### config.mk
export PLATFORM = asap7
export DESIGN_NAME = apb_arb_master
export DESIGN_NICKNAME = d
export VERILOG_FILES = /design/src/rtl/apb_arb_master.sv
export SDC_FILE = /design/constraint.sdc
export NUM_CORES = 1
export LEC_CHECK = 0
export ABC_AREA = 1
export BUFFER_PORTS_ARGS = -buffer_cell BUFx3_ASAP7_75t_R
export CAP_MARGIN = 30
export CORE_ASPECT_RATIO = 1.1
export CORE_MARGIN = 2
export CORE_UTILIZATION = 50
export CORNER = WC
export DETAILED_ROUTE_END_ITERATION = 12
export GPL_TIMING_DRIVEN = 0
export PLACE_DENSITY_LB_ADDON = 0.1
export SLEW_MARGIN = 20
export SYNTH_ARGS = -nofsm -noshare
export SYNTH_HDL_FRONTEND = slang
export SYNTH_SLANG_ARGS = --single-unit
### constraint.sdc
# times in ps, capacitances in fF
create_clock -name clk -period 925 [get_ports clk]
set_input_delay 46.25 -clock clk [delete_from_list [all_inputs] [get_ports clk]]
set_output_delay 46.25 -clock clk [all_outputs]
set_load 0.5 [all_outputs]
### src/rtl/apb_arb_master.sv
`default_nettype none
// ============================================================================
// Module   : apb_arb_master
// Purpose  : Two-requester APB master. A round-robin arbiter picks one
//            requester per transfer. The transfer goes through
//            IDLE -> SETUP -> ACCESS -> DONE -> IDLE, and the DONE cycle
//            returns a one-cycle ack to the granted requester.
// Ports    : clk, RESETn (async, active-low)
//            req0/1, write0/1, addr0/1, wdata0/1  - requester side, held until ack
//            ack0/1, rdata, err                   - requester completion
//            PSELx, PENABLE, PWRITE, PADDR, PWDATA - APB master outputs
//            PRDATA, PREADY                        - APB slave response
// Config   : define APB_TIMEOUT_EN to bound the ACCESS wait to TIMEOUT cycles.
//            On expiry the transfer completes with err=1 and rdata=0.
//            Without the macro, ACCESS waits forever and err is tied to 0.
// Revision : 1.0 - initial release
// ============================================================================
module apb_arb_master #(
  parameter int TIMEOUT = 16
) (
  input  logic        clk,
  input  logic        RESETn,
  input  logic        req0,
  input  logic        req1,
  input  logic        write0,
  input  logic        write1,
  input  logic [31:0] addr0,
  input  logic [31:0] addr1,
  input  logic [31:0] wdata0,
  input  logic [31:0] wdata1,
  output logic        ack0,
  output logic        ack1,
  output logic [31:0] rdata,
  output logic        err,
  output logic        PSELx,
  output logic        PENABLE,
  output logic        PWRITE,
  output logic [31:0] PADDR,
  output logic [31:0] PWDATA,
  input  logic [31:0] PRDATA,
  input  logic        PREADY
);

  localparam logic [1:0] c_ST_IDLE   = 2'd0;
  localparam logic [1:0] c_ST_SETUP  = 2'd1;
  localparam logic [1:0] c_ST_ACCESS = 2'd2;
  localparam logic [1:0] c_ST_DONE   = 2'd3;

  logic [1:0] r_state;
  logic       r_last;     // requester granted by the most recent completed transfer
  logic       r_gnt;      // requester owning the transfer in flight
  logic       w_gnt;
  logic       w_timeout;  // ACCESS wait limit hit in this cycle

  // On a tie the requester that did not win last time gets the bus.
  // A lone request wins regardless of history.
  assign w_gnt = (req0 && req1) ? ~r_last : req1;

`ifdef APB_TIMEOUT_EN
  localparam logic [7:0] c_TIMEOUT = TIMEOUT[7:0];

  logic [7:0] r_wait_cnt;

  // The counter holds the number of PREADY=0 ACCESS cycles already elapsed.
  // This cycle is the last allowed wait when one more would reach TIMEOUT.
  assign w_timeout = !PREADY && ((r_wait_cnt + 8'd1) == c_TIMEOUT);

  always_ff @(posedge clk or negedge RESETn) begin
    if (!RESETn) begin
      r_wait_cnt <= 8'd0;
      err        <= 1'b0;
    end else begin
      // err is a one-cycle flag aligned with the ack of a timed-out transfer
      err <= (r_state == c_ST_ACCESS) && w_timeout;
      if (r_state == c_ST_SETUP) begin
        r_wait_cnt <= 8'd0;
      end else if ((r_state == c_ST_ACCESS) && !PREADY && !w_timeout) begin
        r_wait_cnt <= r_wait_cnt + 8'd1;
      end
    end
  end
`else
  assign w_timeout = 1'b0;
  assign err       = 1'b0;
`endif

  always_ff @(posedge clk or negedge RESETn) begin
    if (!RESETn) begin
      r_state <= c_ST_IDLE;
      r_last  <= 1'b1;      // requester 0 wins the first tie
      r_gnt   <= 1'b0;
      PSELx   <= 1'b0;
      PENABLE <= 1'b0;
      PWRITE  <= 1'b0;
      PADDR   <= 32'd0;
      PWDATA  <= 32'd0;
      rdata   <= 32'd0;
      ack0    <= 1'b0;
      ack1    <= 1'b0;
    end else begin
      ack0 <= 1'b0;
      ack1 <= 1'b0;
      case (r_state)
        c_ST_IDLE: begin
          if (req0 || req1) begin
            r_gnt   <= w_gnt;
            PWRITE  <= w_gnt ? write1 : write0;
            PADDR   <= w_gnt ? addr1  : addr0;
            PWDATA  <= w_gnt ? wdata1 : wdata0;
            PSELx   <= 1'b1;
            PENABLE <= 1'b0;
            r_state <= c_ST_SETUP;
          end
        end
        c_ST_SETUP: begin
          PENABLE <= 1'b1;
          r_state <= c_ST_ACCESS;
        end
        c_ST_ACCESS: begin
          if (PREADY || w_timeout) begin
            PSELx   <= 1'b0;
            PENABLE <= 1'b0;
            ack0    <= ~r_gnt;
            ack1    <= r_gnt;
            r_state <= c_ST_DONE;
            if (w_timeout) begin
              rdata <= 32'd0;
            end else if (!PWRITE) begin
              rdata <= PRDATA;
            end
          end
        end
        c_ST_DONE: begin
          // No arbitration here: a requester that drops req on seeing ack
          // must not be sampled again for this transfer.
          r_last  <= r_gnt;
          r_state <= c_ST_IDLE;
        end
        default: begin
          r_state <= c_ST_IDLE;
        end
      endcase
    end
  end

endmodule
`default_nettype wire

==> impl_results.md, run 1 <==
- Tcrit/Tclk final: roughly 49%
- Post-DP Area: around 120 um2
- Core ar.: approximately 170 um2
- Max stage delay cell, worst path: DFFASRHQNx1
- Largest net degree at the start of global routing: 44
- CTS sink cnt: between 100 and 150
- Clock skew: 6.22 ps
- # diodes: 0
- Avg WL per Cell: 1.80 um
- Synth warnings: 1
- Leak Pwr: 1490 nW
- Synth top area share: roughly 45%
- H-tree Lvls: 3
- WL M2: 819 um
- Initial core utilization: 51.3%
- Vias in the first global route: 7885
- Post-synth ARST share: between 90% and 100%
- Setup bufs post-CTS: 0
- Main synth FF type: DFFASRHQNx1
- Fmax: 2210 MHz
- Final hold violations: 0
- Final Non-Filler Cells: 1451
- Hold WC Path Type: input port to async pin
- Nature of the critical path startpoint: register
- Worst Setup End Kind: output port
- Nets@finish: 1511
- Total CTS buffers: 9
- CTS root buf: BUFx4
- Routed vias: ~8000
- Global-route wire length before repair: approximately 4100 um
- RSZ-0062 raised after global routing: no
- CP delay by family, top: buffers and inverters
- Die H: between 15 and 20 um
- Sequential area share after synthesis: around 45%
- TNS Setup: 0 ps
- Die width: 16.7 um
- Clock buffer depth: 2
- Max-cap viol count: 0
- CP Data Required Time: 879 ps
- Post-Synthesis Cell Area: 89.3 um2
- Reg-to-reg slack, setup: 508 ps
- Design area: 142 um2
- Worst path max stage delay: 113 ps
- TritonRoute pass-1 iters: 4
- Avg Inst Size Synth: around 0.13 um2
- Largest cells by area after synthesis: DFFASRHQNx1 45%, OAI21x1 25%, INVx1 9.9%
- Placed Cells incl. Taps: 1173
- Status: finished clean
- PwrDens: 4680 nW/um2
- Peak supply drop: 0.00208 V
- P&R area growth vs syn: 59.2%
- M4 Wirelength: 379 um
- Cell Rows: between 50 and 60
- CP max FO: 10
- Least-Margin Pin Slew: around 200 ps
- Final Util: roughly 82%
- Skew-Pair Late Insertion Delay: 97 ps
- Total power: 666 uW
- Routability cong.: 0.591
- HPWL reported at the end of detailed placement: 1880 um
- GRT overflow: 0
- Cell Chain, Critical Path: INVx1 -> BUFx2 -> BUFx3
- Critical Path AT: roughly 410 ps
- Die area: just over 300 um2
- Pins Over Slew Limit: 0
- Unique masters post-synth: 22
- Slew margin rel.: 36.0%
- M3 WL post-DR: 1180 um
- Synthesized instance count: 698
- Flops & latches, synth: 105
- DRC: 0
- Drt total wl: 2610 um
- Synth area leader: DFFASRHQNx1
- Top post-synthesis cells by count: 203 x INVx1, 195 x OAI21x1, 105 x DFFASRHQNx1
- Clk slew on worst S/H paths: 46 ps
- Most frequent cell after synthesis: INVx1
- WS Path Type: register to output port
- Via density: around 5.6
- Min Tclk post-route: 453 ps
- DRT iter0 DRCs: 141
- Post-route ant nets: 0
- CTS tree: built
- Filler cells: 774
- Share of cells above drive strength 1: 48.9%
- Total GRT Usage: 10.5%
- I/O Pins: 269
- # port buffers: ~270
- CP bufs+invs: 3
- Final setup vio count: 0
[sequential cells by signal, indices dropped and copies added, names as in the netlist, 2 cells and up]
name     flops
PWDATA      32
PADDR       32
rdata       32
r_state      2
[layer usage]
layer,global-route usage [%],share of wire [%],vias up
M1,-,-,3239
M2,20.3,31,4137
M3,20.1,45,548
M4,6.21,15,172
M5,5.05,8.6,0
M6,0,0,0
M7,0,0,-
[path summary, 6_finish.rpt]
kind / start / endpoint / cells past startpoint
max: PWRITE$_DFFE_PN0P_ / PWRITE / 3
min: RESETn / PADDR[27]$_DFFE_PN0P_ / 4
max reg2reg: r_state[0]$_DFFE_PN0P_ / PADDR[3]$_DFFE_PN0P_ / 7
min reg2reg: PENABLE$_DFFE_PN0P_ / PENABLE$_DFFE_PN0P_ / 1
max in group asynchronous: RESETn / PWDATA[11]$_DFFE_PN0P_ / 4
min in group clk: addr1[22] / PADDR[22]$_DFFE_PN0P_ / 5
[logic make-up after synthesis]
kind of cell	Yosys count	synth area share, %
and+or+nand+nor	146	14.8
AOI/OAI and AO/OA	200	26.0
xor gates and xnor gates	1	0.180
DFF	105	44.6
buffers and inverters	244	14.3
other	2	0.0980
[layout by cell type, fill, tap and decap left out, types with 2 or more instances in the layout]
cell type / count
AND2x2: 67
AO21x1: 3
AOI21x1: 2
BUFx10: 3
BUFx2: 283
BUFx3: 272
BUFx4: 9
BUFx6f: 11
BUFx8: 2
DFFASRHQNx1: 105
INVx1: 203
INVx2: 2
NAND2x1: 70
NAND2x2: 2
NOR2x1: 3
OAI21x1: 195
TIEHIx1: 105
[tightest hold or removal path, cell delays in order]
cell	delay, ps
BUFx2	19
BUFx2	25
BUFx6f	26
BUFx16f	32
[where the power goes]
part	total, mW	internal [mW]	switching, mW
Combinational	0.404	0.201	0.202
Clock	0.0657	0.0310	0.0347
Sequential	0.196	0.179	0.0167
Total	0.666	0.411	0.253
[stage by stage]
step,hold slack (ps),setup slack [ps]
floorplan,3.41,574
CTS,-28.3,468
global route,1.57,451
finish,6.19,472
detailed placement,54.2,544
global placement,75.1,541
[area by class of cell]
class | instances | area (um2) | share of cell area [%]
Buffer | 39 | 3.75 | 2.64
Clock buffer | 14 | 1.88 | 1.32
Clock inverter | 2 | 0.175 | 0.123
Inverter | 205 | 9.00 | 6.33
Multi-Input combinational cell | 347 | 36.6 | 25.8
Sequential cell | 105 | 39.8 | 28.0
Tap cell | 102 | 2.97 | 2.09
Tie cell | 106 | 4.64 | 3.26
Timing Repair Buffer | 531 | 43.3 | 30.5
[repair_timing]
action / CTS / global route
endpoints found under the hold margin: 133 / 8
hold buffers: 240 / 22
resized for setup: 0 / 0
Power figures use the tool's default switching activity.
==> inputs of run 2 (changes only) <==
==> constraint.sdc (replaced) <==
# times in ps, capacitances in fF
create_clock -name clk -period 450 [get_ports clk]
set_input_delay 22.5 -clock clk [delete_from_list [all_inputs] [get_ports clk]]
set_output_delay 22.5 -clock clk [all_outputs]
set_load 0.5 [all_outputs]
==> impl_results.md, run 2 (same netlist as run 1, synthesis figures left out) <==
- Tcrit/Tclk final: 95.7%
- H-tree Lvls: 3 (unchanged)
- Leak Pwr: 1640 nW (+10%)
- P&R area growth vs syn: 71.5%
- Skew-Pair Late Insertion Delay: 97 ps (about the same)
- # port buffers: 267 (unchanged)
- Avg WL per Cell: 2.04 um (+14%)
- CP max FO: 10 (unchanged)
- GRT overflow: 0 (unchanged)
- Critical Path AT: 408 ps (+2 ps)
- Pins Over Slew Limit: 0 (unchanged)
- Placed Cells incl. Taps: 1173 (unchanged)
- Global-route wire length before repair: 4110 um (+0.59%)
- Core ar.: 174 um2 (unchanged)
- Clock skew: 6.38 ps (+0.154 ps)
- Clock buffer depth: 2 (unchanged)
- Final setup vio count: 0 (unchanged)
- Routability cong.: 0.591 (unchanged)
- R2R Path Start: r_last$_DFFE_PN1P_
- Reg power frac: 27.9% (-1.6 points)
- I/O Pins: 269 (unchanged)
- Worst Setup End Kind: output port
- RSZ-0062 raised after global routing: no
- Max-cap viol count: 0 (unchanged)
- Nature of the critical path startpoint: register
- Clock network power share: 9.4% (-0.5 points)
- WS Path Type: register to output port
- Total power: 1.45 mW (+120%)
- Least-Margin Pin Slew: 217 ps (+12.3 ps)
- Fmax: 2320 MHz
- Hold WC Path Type: input port to async pin
- TritonRoute pass-1 iters: 4 (unchanged)
- NetSw: 563 uW (+120%)
- Via density: 5.85 (+4.9%)
- # diodes: 0 (unchanged)
- Final Non-Filler Cells: 1601 (+10%)
- Most common cell after layout, fill and taps aside: BUFx2
- Total GRT Usage: 10.6% (+0.16 points)
- DRC: 0 (unchanged)
- HPWL reported at the end of detailed placement: 1880 um (unchanged)
- Final worst slack: 19.1 ps (-453 ps)
- DRT iter0 DRCs: 143 (+1.4%)
- Final hold violations: 0 (unchanged)
- Filler cells: 597 (-23%)
- Largest regs: PADDR x32, PWDATA x32, rdata x32
- Clk slew on worst S/H paths: 45 ps (about the same)
- CP Data Required Time: 428 ps (-451 ps)
- Die area: 302 um2 (unchanged)
- Initial core utilization: 51.3% (unchanged)
- Crit path from: PWRITE$_DFFE_PN0P_
- Vias in the first global route: 7937 (+0.66%)
- Post-route ant nets: 0 (unchanged)
- CTS sink cnt: 105 (unchanged)
- Final Util: 88.0% (+6.3 points)
- Largest net degree at the start of global routing: 44 (unchanged)
- Die width: 16.7 um (unchanged)
- Min Tclk post-route: ~430 ps
- Peak supply drop: 0.00431 V (+110%)
- PwrDens: 9460 nW/um2 (+100%)
- Share of cells above drive strength 1: 54.0% (+5.1 points)
- Comb power frac: 62.7% (+2.0 points)
- Most frequent cells in the layout: 432 x BUFx2, 272 x BUFx3, 203 x INVx1
- CTS tree: built
- Pint: 884 uW (+120%)
- CTS root buf: BUFx4
- Sw Ratio: 38.8% (+0.81 points)
- Cell Rows: 51 (unchanged)
- Total CTS buffers: 9 (unchanged)
- Status: finished clean
- Routed vias: 9368 (+16%)
- TNS Setup: 0 ps (unchanged)
- Drt total wl: 3270 um (+25%)
- Pre-CTS WS: 69.0 ps (-475 ps)
- Nets@finish: 1661 (+9.9%)
- Die H: 18.0 um (unchanged)
- Slew margin rel.: 32.2% (-3.8 points)
run 2: cell count changes in the layout (fill, tap and decap cells not counted), sizes merged:
cell  change
BUF     +150
run 2: metrics by stage:
stage	hold slack [ps]	cell area, um2
after global routing	0.0583	153
after CTS	-53.2	141
after floorplan	-20.3	93.8
after global placement	51.4	120
final	5.70	153
after detailed placement	30.4	121
run 2: power by group through the flow:
stage	logic (mW)	clock network, mW	registers (mW)
detailed placement	0.711	0	0.410
global route	0.953	0.143	0.408
global placement	0.707	0	0.409
floorplan	0.469	0	0.405
finish	0.908	0.137	0.404
CTS	0.810	0.136	0.403
run 2: worst max-delay path, cell delays in order, from the launching register on:
cell,delay [ps]
DFFASRHQNx1,113
INVx1,67
BUFx2,85
BUFx3,44
run 2: worst paths after layout:
path / to / slack, ps / cells past startpoint
setup / recovery: PWRITE / 19 / 3
min in group clk: PSELx$_DFFE_PN0P_ / 11 / 4
hold reg to reg: PENABLE$_DFFE_PN0P_ / 83 / 1
setup reg to reg: PADDR[20]$_DFFE_PN0P_ / 34 / 8
max in group asynchronous: PWDATA[11]$_DFFE_PN0P_ / 333 / 5
hold / removal: PADDR[27]$_DFFE_PN0P_ / 6 / 5
run 2: final cells by class:
cell class / instances / area [um2] / area share (%)
Tap cell: 102 / 2.97 / 1.94
Inverter: 205 / 9.00 / 5.88
Clock buffer: 14 / 1.88 / 1.23
Tie cell: 106 / 4.64 / 3.03
Multi-Input combinational cell: 347 / 36.6 / 23.9
Timing Repair Buffer: 681 / 54.3 / 35.5
Sequential cell: 105 / 39.8 / 26.0
Clock inverter: 2 / 0.175 / 0.114
Buffer: 39 / 3.75 / 2.45
run 2: routing by layer:
layer / up-vias / global-route usage, % / wire [um]
M7: - / 0 / 0
M1: 3539 / - / -
M4: 211 / 6.20 / 461
M2: 4788 / 20.0 / 901
M6: 0 / 0 / 0
M5: 2 / 5.21 / 233
M3: 828 / 21.0 / 1670
run 2: what timing repair did:
item | in CTS | in global routing
hold endpoints to repair | 204 | 67
gates resized for setup | 0 | 0
hold buffers | 240 | 171
setup buffers | 0 | 1
endpoints found under the setup margin | 0 | 6
